===== src/rtl/fetch_pkg.sv =====
// fetch_pkg: encodings and constants shared by the fetch stage and the decoder.
// Revision 1.0
`default_nettype none

package fetch_pkg;

  localparam logic [1:0] BR_BZ  = 2'd0;
  localparam logic [1:0] BR_BNZ = 2'd1;
  localparam logic [1:0] BR_JMP = 2'd2;
  localparam logic [1:0] BR_JMR = 2'd3;

  localparam logic [31:0] NOP = 32'h0;

  typedef enum logic [1:0] {
    START = 2'd0,
    REQ   = 2'd1,
    IDLE  = 2'd2,
    DROP  = 2'd3
  } fetch_state_e;

endpackage

`default_nettype wire


===== src/rtl/fetch_branch_unit.sv =====
// fetch_branch_unit: decides whether a consumed branch is taken and computes its target.
// Revision 1.0
`default_nettype none

module fetch_branch_unit
  import fetch_pkg::*;
#(
  parameter int unsigned PC_W = 16
) (
  input  logic [1:0]      br_type,
  input  logic            zero,
  input  logic [PC_W-1:0] pc_of_op,
  input  logic [15:0]     br_offset,
  input  logic [PC_W-1:0] br_reg,
  output logic            taken,
  output logic [PC_W-1:0] target
);

  localparam int unsigned EXT_W = (PC_W > 16) ? PC_W : 16;

  logic [EXT_W-1:0] off_ext;

  // Sign-extend the offset, add at the wider width, then truncate to PC_W.
  assign off_ext = EXT_W'($signed(br_offset));

  always_comb begin
    taken  = 1'b0;
    target = PC_W'(EXT_W'(pc_of_op) + off_ext);
    case (br_type)
      BR_BZ:   taken = zero;
      BR_BNZ:  taken = ~zero;
      BR_JMP:  taken = 1'b1;
      BR_JMR: begin
        taken  = 1'b1;
        target = br_reg;
      end
      default: taken = 1'b0;
    endcase
  end

endmodule

`default_nettype wire


===== src/rtl/instruction_fetch.sv =====
// instruction_fetch: PC, req/ack instruction fetch, two-entry buffer and redirect/flush.
// Revision 1.0
`default_nettype none

module instruction_fetch
  import fetch_pkg::*;
#(
  parameter int unsigned     PC_W     = 16,
  parameter logic [PC_W-1:0] RESET_PC = '0
) (
  input  logic            clk,
  input  logic            rst_n,
  output logic [PC_W-1:0] imem_addr,
  output logic            imem_req,
  input  logic            imem_ack,
  input  logic [31:0]     imem_data,
  output logic [31:0]     op,
  output logic            op_valid,
  input  logic            op_ready,
  output logic [PC_W-1:0] pc_of_op,
  input  logic            br_valid,
  input  logic [1:0]      br_type,
  input  logic [15:0]     br_offset,
  input  logic [PC_W-1:0] br_reg,
  input  logic            zero
);

  fetch_state_e    state_q, state_d;
  logic [PC_W-1:0] fetch_pc_q, fetch_pc_d;
  logic [PC_W-1:0] drop_addr_q, drop_addr_d;
  logic            head_vld_q, head_vld_d;
  logic [31:0]     head_q, head_d;
  logic [PC_W-1:0] head_pc_q, head_pc_d;
  logic            pf_vld_q, pf_vld_d;
  logic [31:0]     pf_q, pf_d;
  logic [PC_W-1:0] pf_pc_q, pf_pc_d;

  logic            br_taken;
  logic [PC_W-1:0] br_target;
  logic            consume;
  logic            redirect;
  logic            ack_take;

  fetch_branch_unit #(
    .PC_W(PC_W)
  ) u_branch (
    .br_type  (br_type),
    .zero     (zero),
    .pc_of_op (head_pc_q),
    .br_offset(br_offset),
    .br_reg   (br_reg),
    .taken    (br_taken),
    .target   (br_target)
  );

  assign consume  = head_vld_q & op_ready;
  assign redirect = consume & br_valid & br_taken;
  assign ack_take = (state_q == REQ) & imem_ack & ~redirect;

  always_comb begin
    state_d     = state_q;
    fetch_pc_d  = fetch_pc_q;
    drop_addr_d = drop_addr_q;
    head_vld_d  = head_vld_q;
    head_d      = head_q;
    head_pc_d   = head_pc_q;
    pf_vld_d    = pf_vld_q;
    pf_d        = pf_q;
    pf_pc_d     = pf_pc_q;

    if (consume) begin
      head_vld_d = pf_vld_q;
      head_d     = pf_q;
      head_pc_d  = pf_pc_q;
      pf_vld_d   = 1'b0;
    end

    // Arriving word goes to the head if it is free after this cycle's shift.
    if (ack_take) begin
      fetch_pc_d = fetch_pc_q + PC_W'(1);
      if (!head_vld_d) begin
        head_vld_d = 1'b1;
        head_d     = imem_data;
        head_pc_d  = fetch_pc_q;
      end else begin
        pf_vld_d = 1'b1;
        pf_d     = imem_data;
        pf_pc_d  = fetch_pc_q;
      end
    end

    case (state_q)
      START: state_d = REQ;
      REQ: begin
        if (imem_ack && head_vld_d && pf_vld_d) state_d = IDLE;
      end
      IDLE: begin
        if (!(head_vld_d && pf_vld_d)) state_d = REQ;
      end
      DROP: begin
        if (imem_ack) state_d = REQ;
      end
      default: state_d = START;
    endcase

    // An unanswered request must still complete on its old address before refetching.
    if (redirect) begin
      head_vld_d = 1'b0;
      pf_vld_d   = 1'b0;
      fetch_pc_d = br_target;
      if ((state_q == REQ) && !imem_ack) begin
        state_d     = DROP;
        drop_addr_d = fetch_pc_q;
      end else begin
        state_d = REQ;
      end
    end
  end

  always_ff @(posedge clk or negedge rst_n) begin
    if (!rst_n) begin
      state_q     <= START;
      fetch_pc_q  <= RESET_PC;
      drop_addr_q <= RESET_PC;
      head_vld_q  <= 1'b0;
      head_q      <= NOP;
      head_pc_q   <= '0;
      pf_vld_q    <= 1'b0;
      pf_q        <= NOP;
      pf_pc_q     <= '0;
    end else begin
      state_q     <= state_d;
      fetch_pc_q  <= fetch_pc_d;
      drop_addr_q <= drop_addr_d;
      head_vld_q  <= head_vld_d;
      head_q      <= head_d;
      head_pc_q   <= head_pc_d;
      pf_vld_q    <= pf_vld_d;
      pf_q        <= pf_d;
      pf_pc_q     <= pf_pc_d;
    end
  end

  assign imem_req  = (state_q == REQ) || (state_q == DROP);
  assign imem_addr = (state_q == DROP) ? drop_addr_q : fetch_pc_q;
  assign op        = head_vld_q ? head_q : NOP;
  assign op_valid  = head_vld_q;
  assign pc_of_op  = head_pc_q;

endmodule

`default_nettype wire


===== config.mk =====
export PLATFORM = ihp-sg13g2
export DESIGN_NAME = instruction_fetch
export DESIGN_NICKNAME = d
export VERILOG_FILES = /design/src/rtl/fetch_pkg.sv /design/src/rtl/fetch_branch_unit.sv /design/src/rtl/instruction_fetch.sv
export SDC_FILE = /design/constraint.sdc
export NUM_CORES = 1
export LEC_CHECK = 0
export ABC_AREA = 1
export BUFFER_PORTS_ARGS = -buffer_cell sg13g2_buf_2
export CAP_MARGIN = 0
export CORE_MARGIN = 22
export CORE_UTILIZATION = 55
export CTS_BUF_LIST = sg13g2_buf_4 sg13g2_buf_8
export CTS_CLUSTER_DIAMETER = 40
export CTS_CLUSTER_SIZE = 7
export DETAILED_ROUTE_END_ITERATION = 6
export GPL_TIMING_DRIVEN = 0
export PLACE_DENSITY = 0.83
export SLEW_MARGIN = 30
export SYNTH_ARGS = -nofsm -noshare
export SYNTH_HDL_FRONTEND = slang
export SYNTH_SLANG_ARGS = --single-unit
export TNS_END_PERCENT = 10

===== constraint.sdc =====
create_clock -name clk -period 2.4 [get_ports clk]
set_input_delay 0.36 -clock clk [delete_from_list [all_inputs] [get_ports clk]]
set_output_delay 0.36 -clock clk [all_outputs]
set_load 0.02 [all_outputs]

==> flow_summary.json, run 1 <==
{
  "status": "complete, but fails checks",
  "violations": "fanout limit",
  "clkLatencyLatePin_ns": 0.31,
  "cts.clk_slew.worst_paths_ns": 0.02,
  "layout_commonest_cell": "inv_1",
  "drt_pass1_iterations": 4,
  "grt_overflow": 0,
  "first_iter_violations": 447,
  "syn2layout_area_growth_pct": 22.8,
  "endpoint_kind": "register",
  "num_vias": 7068,
  "required_ns": 2.57,
  "p_per_area_nw_per_um2": 653,
  "grt_pass1_vias": 6916,
  "drv_fanout": 1,
  "crit_fanout": 8,
  "wl_per_cell_um": 26.4,
  "fmax_mhz": 444,
  "r2r_cells": 19,
  "grt_pass1_wl_um": 47400,
  "cap_viol_max_count": 0,
  "fin_tns_setup_ns": 0,
  "final-setup-viol-count": 0,
  "power_mw": 10.4,
  "dp_hpwl_um": 24300,
  "vias_per_cell": 5.90,
  "drc": 0,
  "totalWireLength_um": 31700,
  "h-tree-depth": 5,
  "relSlewSlack_pct": 88.9,
  "slew_violations": 0,
  "cts_buffers": 49,
  "yosysTopAreaCell": "dfrbpq_1",
  "port_buffers": 137,
  "worstMarginPinSlew_ns": 0.277,
  "gp_congestion": 0.553,
  "yosysUniqueCellTypes": 27,
  "reg2reg_from": "op_valid$_DFF_PN0_",
  "antenna_found_initial": 0,
  "r2r_setup_slack_ns": 0.15,
  "netlist_area_sq_um": 13000,
  "taps": 0,
  "rr_endpoint": "pc_of_op[15]$_DFF_PN0_",
  "io_pins": 138,
  "grt_max_degree": 17,
  "drive_gt1_share_pct": 21.2,
  "min_period_ns": 2.25,
  "skew_ns": 0.00636,
  "track_usage_pct": 10.8,
  "layout_common_cells": "inv_1 (181), buf_2 (166), dfrbpq_1 (132)",
  "clkSinkCount": 132,
  "synth_top_area_share_pct": 49.8,
  "coreArea_sq_um": 23200,
  "ys_seq_area_share_pct": 49.8,
  "path_class": "register to register",
  "crit_path_end": "pc_of_op[15]$_DFF_PN0_",
  "power_leakage_nw": 559,
  "clockBufferDepth": 3,
  "start_kind": "register",
  "diodes": 0,
  "syn_nets": 1008,
  "die-height_um": 198,
  "initial_core_util_pct": 56.1,
  "die_w_um": 198,
  "hp-class": "input pin to register",
  "layout.nets": 1268,
  "die-area_sq_um": 39100,
  "ys_ff_latch": 132,
  "hold_violations": 0,
  "cts_root_buf": "buf_8",
  "ant_nets": 0,
  "arrival_ns": 2.42,
  "synth.avg_cell_area_sq_um": 13.9,
  "peakVddDrop_mv": 8.39,
  "post-route-period-util_pct": 93.9,
  "rows": 40,
  "synthCells": 936,
  "worstHoldStart": "imem_data[2]",
  "ys_warn_count": 1,
  "startpoint": "op_valid$_DFF_PN0_",
  "synth_area_leaders": "dfrbpq_1 (50%), a21oi_1 (8.5%), inv_1 (7.4%), o21ai_1 (7.0%), nand2_1 (6.5%)",
  "cts_tree": "done"
}
[per-stage QoR]
stage / cells / setup WS [ns] / hold WS, ns / area [sq um] / utilization [%]
5_1_grt: 1198 / -0.00591 / 0.219 / 16000 / 68.9
3_3_place_gp: 1073 / 0.138 / 0.278 / 14200 / 61.5
4_1_cts: 1196 / 0.0252 / 0.224 / 15900 / 68.8
3_5_place_dp: 1143 / -0.308 / 0.282 / 14700 / 63.7
2_1_floorplan: 936 / 0.554 / 0.268 / 13000 / -
6_report: 1198 / 0.146 / 0.245 / 16000 / 68.9
[synthesized netlist by cell type (all sizes together)]
cell	n
nand3b	1
or2	1
xor2	5
nor3	56
nand2b	22
buf	52
o21ai	100
a21oi	122
nand4	1
xnor2	9
nor2	83
nor2b	1
a221oi	4
a22oi	9
a21o	11
dfrbpq	132
nand3	14
nand2	135
inv	178
[routing by layer]
metal	GRT usage, %	part of all wire [%]	routed length [um]
Metal5	0	0	0
Metal4	0.321	5.8	1850
Metal3	16.7	44	14000
Metal2	27.2	50	15800
[flip-flops by register name, indices dropped and copies added, names as in the netlist]
name         count
head_q          32
pf_q            32
drop_addr_q     16
fetch_pc_q      16
pc_of_op        16
pf_pc_q         16
state_q          2
op_valid         1
pf_vld_q         1
[worst min-delay path by stage]
| stage | to | slack [ns] | cells past startpoint |
|---|---|---|---|
| after floorplan | pf_pc_q[0]$_DFFE_PN0P_ | 0.27 | 2 |
| after global placement | pf_pc_q[4]$_DFFE_PN0P_ | 0.28 | 2 |
| after detailed placement | pf_pc_q[5]$_DFFE_PN0P_ | 0.28 | 2 |
| after CTS | pf_q[2]$_DFFE_PN0P_ | 0.22 | 3 |
| after global routing | pf_q[2]$_DFFE_PN0P_ | 0.22 | 3 |
| final | pf_q[2]$_DFFE_PN0P_ | 0.24 | 3 |
[layout make-up]
type                       count  area, sq um
fill                        1125         7200
timing repair buffer         209         1790
clock buffer                  49         1160
multi-input combinational    574         5100
sequential                   132         6470
inverter                     178          971
clock inverter                 4         21.8
buffer                        52          446
[where the power goes]
part,internal (mW),total [mW],switching [mW]
clock,1.50,2.24,0.746
combinational,1.26,3.45,2.20
sequential,4.39,4.73,0.339
total,7.14,10.4,3.28
[critical path, cell delays in order (launching register included)]
cell,delay [ns]
dfrbpq_1,0.19
buf_2,0.13
nand2_1,0.11
inv_1,0.06
nand2_1,0.04
nor2_1,0.04
buf_2,0.09
buf_2,0.15
nor3_1,0.10
inv_1,0.10
nor2_2,0.09
inv_1,0.10
nor2_1,0.07
buf_2,0.13
buf_4,0.13
buf_2,0.16
buf_2,0.14
buf_2,0.14
a21oi_1,0.10
o21ai_1,0.05
[timing repair]
action / 4_1_cts / 5_1_grt
pin swaps: 1 / 1
hold buffers: 0 / 0
endpoints found under the setup margin: 32 / 53
setup buffers: 0 / 2
gates resized for setup: 8 / 4
[kinds of logic (layout without fill, tap and decap cells)]
logic type	after synthesis	after routing	share of synthesized area [%]
and+or+nand+nor	314	314	19.9
AOI/OAI and AO/OA	246	246	17.8
xor gates and xnor gates	14	14	1.56
buffers and inverters	230	492	10.9
DFF	132	132	49.8
Power figures use the tool's default switching activity.
==> run 2, diff against run 1 <==
--- a/config.mk
+++ b/config.mk
@@ -8,6 +8,7 @@
 export ABC_AREA = 1
 export BUFFER_PORTS_ARGS = -buffer_cell sg13g2_buf_2
 export CAP_MARGIN = 0
+export CORE_ASPECT_RATIO = 1.1
 export CORE_MARGIN = 22
 export CORE_UTILIZATION = 55
 export CTS_BUF_LIST = sg13g2_buf_4 sg13g2_buf_8
==> run 2 against run 1 <==
The run still ends with fanout limit unresolved. Register-to-register slack better by 0.08 ns. Final cell count unchanged. Non-clock buffer count unchanged. Fmax up 3.8%. Global-route usage up 0.37 points.
==> flow_summary.json, run 2 (same netlist as run 1, synthesis figures left out) <==
{
  "status": "complete, but fails checks",
  "violations": "fanout limit",
  "drv_fanout": 1,
  "grt_max_degree": 17,
  "dp.cells": 1144,
  "swShare_pct": 31.8,
  "whs_path_depth": 3,
  "cts.clk_slew.worst_paths_ns": 0.03,
  "fin_tns_setup_ns": 0,
  "worstPathCellList": "buf_2 > nand2_2 > inv_1 > nand2_1 > nor2_1 > buf_2 > buf_2 > nor3_1 > inv_1 > nor2_2 > buf_1 > nand2_1 > buf_2 > buf_2 > buf_2 > buf_1 > buf_2 > a21oi_1",
  "power_switching_mw": 3.33,
  "num_vias": 7238,
  "initial_core_util_pct": 55.9,
  "io_pins": 138,
  "grt_setup_unrepaired": "false",
  "drt_pass1_iterations": 4,
  "grt_pass1_wl_um": 49200,
  "start_kind": "register",
  "hold_buffers": 0,
  "dp_hpwl_um": 24700,
  "clockBufferDepth": 3,
  "diodes": 0,
  "die-height_um": 205,
  "h-tree-depth": 5,
  "layout_common_cells": "inv_1 (181), buf_2 (167), dfrbpq_1 (132)",
  "pwr-share-seq_pct": 45.3,
  "seq_area_sq_um": 6470,
  "fmax_mhz": 460,
  "cts_buffers": 49,
  "power_mw": 10.5,
  "reg_top3": "head_q (32), pf_q (32)",
  "critical_path.max_stage_delay_ns": 0.19,
  "grt_overflow": 0,
  "min_period_ns": 2.17,
  "multi_input_comb_area_sq_um": 5110,
  "endpoint_kind": "register",
  "ant_nets": 0,
  "gp_congestion": 0.533,
  "coreArea_sq_um": 23200,
  "crit_path_top_delay_cell": "dfrbpq_1",
  "grt_pass1_vias": 7087,
  "taps": 0,
  "rows": 42,
  "skew_ns": 0.00522,
  "fillers": 1138,
  "p_int_mw": 7.15,
  "cp_common_cell": "buf_2",
  "fin_cells": 1198,
  "p_per_area_nw_per_um2": 656,
  "slew_violations": 0,
  "r2r_cells": 18,
  "wl_per_cell_um": 27.2,
  "drc": 0,
  "drive_gt1_share_pct": 21.5,
  "layout_commonest_cell": "inv_1",
  "relSlewSlack_pct": 89.5,
  "port_buffers": 137,
  "cts_tree": "done",
  "power_frac_comb_pct": 33.3,
  "clockPowerShare_pct": 21.4,
  "clkLatencyLatePin_ns": 0.31,
  "cap_viol_max_count": 0,
  "track_usage_pct": 11.1,
  "worstMarginPinSlew_ns": 0.263,
  "die-area_sq_um": 39100,
  "path_class": "register to register",
  "cts_root_buf": "buf_8",
  "die_w_um": 191,
  "hp-class": "input pin to register",
  "arrival_ns": 2.35,
  "first_iter_violations": 421,
  "required_ns": 2.58,
  "crit_fanout": 8,
  "vias_per_cell": 6.04,
  "fin_util_pct": 68.7,
  "clkSinkCount": 132,
  "final-setup-viol-count": 0,
  "power_leakage_nw": 562,
  "post-route-period-util_pct": 90.5,
  "layout.nets": 1268,
  "totalWireLength_um": 32600,
  "peakVddDrop_mv": 9.17,
  "antenna_found_initial": 0,
  "hold_violations": 0,
  "syn2layout_area_growth_pct": 23.0
}
-- run 2: cell types whose count changed in the layout (fill, tap and decap cells not counted) --
cell / before / now
buf_2: 166 / 167
nand2_1: 117 / 116
buf_1: 91 / 88
buf_4: 3 / 5
nand2_2: 18 / 19
-- run 2: per-stage QoR --
step	worst slack, ns	instance area [sq um]	hold slack [ns]
after global placement	0.118	14200	0.277
after detailed placement	-0.403	14700	0.282
after CTS	0.0424	15900	0.220
after floorplan	0.554	13000	0.268
final	0.228	16000	0.244
after global routing	0.0144	16000	0.212
-- run 2: cell type report --
cell class	count	area share, %
multi-input cells	574	32.0
plain buffers	52	2.79
repair buffers	209	11.3
clock inverters	4	0.136
inverters	178	6.08
flip-flops and latches	132	40.5
clock buffers	49	7.24
-- run 2: path summary, 6_finish.rpt --
path | slack [ns] | from | to
max in group asynchronous | 1.10 | rst_n | head_q[8]$_DFF_PN0_
setup reg to reg | 0.23 | op_valid$_DFF_PN0_ | pf_q[24]$_DFFE_PN0P_
hold / removal | 0.24 | imem_data[3] | pf_q[3]$_DFFE_PN0P_
setup / recovery | 0.23 | op_valid$_DFF_PN0_ | pf_q[24]$_DFFE_PN0P_
min in group asynchronous | 0.60 | rst_n | pc_of_op[9]$_DFF_PN0_
hold reg to reg | 0.29 | pf_pc_q[11]$_DFFE_PN0P_ | pf_pc_q[11]$_DFFE_PN0P_
-- run 2: timing repair --
item	4_1_cts	5_1_grt
endpoints found under the hold margin	0	0
setup buffers	1	0
pin swaps	1	0
resized for setup	3	15
endpoints found under the setup margin	36	75
-- run 2: power by group through the flow --
stage	logic (mW)	clock network, mW	registers, mW
floorplan	2.10	0	4.74
global placement	3.16	0	4.73
detailed placement	3.39	0	4.75
CTS	3.45	2.24	4.74
global route	3.87	2.35	4.80
finish	3.49	2.24	4.75
-- run 2: routing by layer --
layer   track usage [%]  wire (um)
Metal2             28.0      16100
Metal3             16.8      14000
Metal4             1.14       2480
Metal5                0         28
-- run 2: worst max-delay path: cells and delay by family (launching register included) --
| family | cells | cell delay (ns) |
|---|---|---|
| AO/OA/AOI/OAI | 1 | 0.09 |
| AND/OR/NAND/NOR | 6 | 0.41 |
| buffers and inverters | 11 | 1.36 |
| flip-flops | 1 | 0.19 |
==> run 3, diff against run 2 <==
--- a/config.mk
+++ b/config.mk
@@ -5,7 +5,6 @@
 export SDC_FILE = /design/constraint.sdc
 export NUM_CORES = 1
 export LEC_CHECK = 0
-export ABC_AREA = 1
 export BUFFER_PORTS_ARGS = -buffer_cell sg13g2_buf_2
 export CAP_MARGIN = 0
 export CORE_ASPECT_RATIO = 1.1
==> run 3 against run 2 <==
The flow still finishes with violations (fanout limit). Critical path depth down 6. Synthesized area up 2.1%. Global-route usage down 0.51 points. Combinational power up 16%. Core utilization down 0.059 points. Sequential power up 3%. Worst hold slack worse by 0.0035 ns. Non-clock buffer count up 7. Synthesized cell count down 17%. Critical endpoint is now drop_addr_q[12]$_DFFE_PN0P_.
==> flow_summary.json, run 3 <==
{
  "status": "complete, but fails checks",
  "violations": "fanout limit",
  "power_frac_comb_pct": 36.3,
  "swShare_pct": 29.9,
  "cts_root_buf": "buf_8",
  "synth_mux_area_share_pct": 11.2,
  "layout.nets": 1096,
  "dp.cells": 973,
  "ys_warn_count": 1,
  "drv_fanout": 1,
  "grt_overflow": 0,
  "ys_ff_latch": 132,
  "p_int_mw": 7.85,
  "skew_ns": 0.00594,
  "required_ns": 2.58,
  "grt_setup_unrepaired": "false",
  "clkLatencyLatePin_ns": 0.30,
  "fmax_mhz": 438,
  "num_vias": 6510,
  "port_buffers": 133,
  "die-area_sq_um": 39700,
  "yosysTopAreaCell": "dfrbpq_1",
  "worstMarginPinSlew_ns": 0.309,
  "power_switching_mw": 3.35,
  "slew_violations": 0,
  "metal4WireLength_um": 1640,
  "endpoint_kind": "register",
  "hold_violations": 0,
  "dp_hpwl_um": 24300,
  "p_per_area_nw_per_um2": 695,
  "synthFlopType": "dfrbpq_1",
  "post-route-period-util_pct": 95.2,
  "synth_xor_area_share_pct": 5.14,
  "fillers": 1102,
  "hp-class": "input pin to register",
  "yosysUniqueCellTypes": 34,
  "initial_core_util_pct": 56.5,
  "h-tree-depth": 5,
  "power_leakage_nw": 581,
  "reg_top3": "head_q (32), pf_q (32)",
  "drc": 0,
  "critical_path.max_stage_delay_ns": 0.22,
  "first_iter_violations": 412,
  "clkSinkCount": 132,
  "grt_pass1_wl_um": 46900,
  "layout_common_cells": "buf_2 (139), dfrbpq_1 (132), buf_1 (120)",
  "cts_tree": "done",
  "relSlewSlack_pct": 87.7,
  "die-height_um": 207,
  "synth_compound_area_share_pct": 12.5,
  "wl_metal2_um": 16800,
  "cp_common_cell": "buf_1",
  "arrival_ns": 2.47,
  "synth_comb_area_leader": "simple AND/OR/NAND/NOR gates",
  "synth_top_area_share_pct": 48.7,
  "final-setup-viol-count": 0,
  "fin_cells": 1026,
  "cap_viol_max_count": 0,
  "track_usage_pct": 10.6,
  "coreArea_sq_um": 23500,
  "clockPowerShare_pct": 20.1,
  "hold_buffers": 0,
  "synthCells": 776,
  "path_class": "register to register",
  "ant_nets": 0,
  "cts_buffers": 49,
  "wl_per_cell_um": 30.8,
  "grt_max_degree": 17,
  "crit_path_top_delay_cell": "buf_1",
  "taps": 0,
  "vias_per_cell": 6.35,
  "antenna_found_initial": 0,
  "die_w_um": 192,
  "clockBufferDepth": 3,
  "layout_commonest_cell": "buf_2",
  "syn_nets": 848,
  "fin_tns_setup_ns": 0,
  "synth_area_leaders": "dfrbpq_1 (49%), mux2_1 (11%), a21oi_1 (7.7%), and2_1 (5.8%), nor2_1 (4.2%)",
  "synth.most_common_cell": "dfrbpq_1",
  "grt_pass1_vias": 6390,
  "ys_seq_area_share_pct": 48.7,
  "crit_fanout": 8,
  "pwr-share-seq_pct": 43.6,
  "synth.avg_cell_area_sq_um": 17.1,
  "cts.clk_slew.worst_paths_ns": 0.03,
  "min_period_ns": 2.28,
  "wl_metal3_um": 13100,
  "drive_gt1_share_pct": 19.9,
  "syn2layout_area_growth_pct": 21.5,
  "worstPathCellList": "buf_1 > buf_1 > and3_1 > nor2b_1 > buf_2 > buf_1 > nand3b_1 > buf_1 > buf_1 > buf_1 > buf_1 > mux2_1",
  "rows": 42,
  "io_pins": 138,
  "peakVddDrop_mv": 6.45,
  "netlist_area_sq_um": 13300,
  "yosys.area_share.simple_pct": 16.9,
  "drt_pass1_iterations": 5,
  "start_kind": "register",
  "gp_congestion": 0.523,
  "diodes": 0,
  "synthTopCellsByCount": "dfrbpq_1 (132), a21oi_1 (113), and2_1 (85)",
  "totalWireLength_um": 31600
}
==> run 3: layout make-up <==
class	count	area, sq um	area share, %
Sequential cell	132	6470	40.1
Multi-Input combinational cell	561	6070	37.7
Timing Repair Buffer	197	1670	10.4
Clock buffer	49	1160	7.17
Buffer	71	662	4.11
Inverter	12	65.3	0.405
Clock inverter	4	21.8	0.135
==> run 3: repair_timing <==
item	4_1_cts	5_1_grt
resized for setup	0	1
setup buffers	0	0
endpoints found under the hold margin	0	0
endpoints found under the setup margin	0	7
==> run 3: power by group through the flow <==
stage | clock [mW] | sequential [mW] | combinational [mW]
final | 2.25 | 4.89 | 4.06
after CTS | 2.24 | 4.88 | 4.07
after floorplan | 0 | 4.87 | 2.66
after detailed placement | 0 | 4.90 | 4.02
after global placement | 0 | 4.87 | 3.82
after global routing | 2.35 | 4.96 | 4.42
==> run 3: final timing paths <==
| path | slack (ns) | to | start | cells past startpoint |
|---|---|---|---|---|
| max in group asynchronous | 0.84 | pc_of_op[10]$_DFF_PN0_ | rst_n | 6 |
| worst min register to register | 0.29 | drop_addr_q[13]$_DFFE_PN0P_ | drop_addr_q[13]$_DFFE_PN0P_ | 2 |
| min in group asynchronous | 0.62 | pf_q[29]$_DFFE_PN0P_ | rst_n | 3 |
| worst max register to register | 0.12 | drop_addr_q[12]$_DFFE_PN0P_ | op_valid$_DFF_PN0_ | 12 |
| worst min-delay path | 0.24 | head_q[9]$_DFF_PN0_ | imem_data[9] | 3 |
| worst max-delay path | 0.12 | drop_addr_q[12]$_DFFE_PN0P_ | op_valid$_DFF_PN0_ | 12 |
==> run 3: worst max-delay path: cells and delay by family (launching register included) <==
kind                   cells  cell delay (ns)
DFF                        1             0.20
muxes                      1             0.18
buffers and inverters      8             1.40
and+or+nand+nor            3             0.39
==> run 3: through the flow <==
stage               hold WS (ns)  total power [mW]  util [%]  area (sq um)  setup slack (ns)
detailed placement         0.291              8.93      63.6         14900            0.0850
finish                     0.241              11.2      68.7         16100             0.116
floorplan                  0.262              7.53         -         13300             0.712
CTS                        0.223              11.2      68.7         16100            0.0950
global route               0.218              11.7      68.7         16100            0.0338
global placement           0.275              8.69      61.7         14500             0.176
==> run 3: logic make-up (layout without fill, tap and decap cells) <==
| family | Yosys count | in the layout |
|---|---|---|
| buffers and inverters | 83 | 333 |
| multiplexers | 82 | 82 |
| XOR/XNOR | 47 | 47 |
| AND/OR/NAND/NOR | 260 | 260 |
| flip-flops | 132 | 132 |
| AO/OA/AOI/OAI | 172 | 172 |
==> run 3: layer usage <==
layer	part of all wire [%]	vias to the layer above	GRT usage (%)
Metal1	-	3252	-
Metal2	53	2995	28.5
Metal3	41	261	15.3
Metal4	5.2	2	0.364
Metal5	0.076	-	0
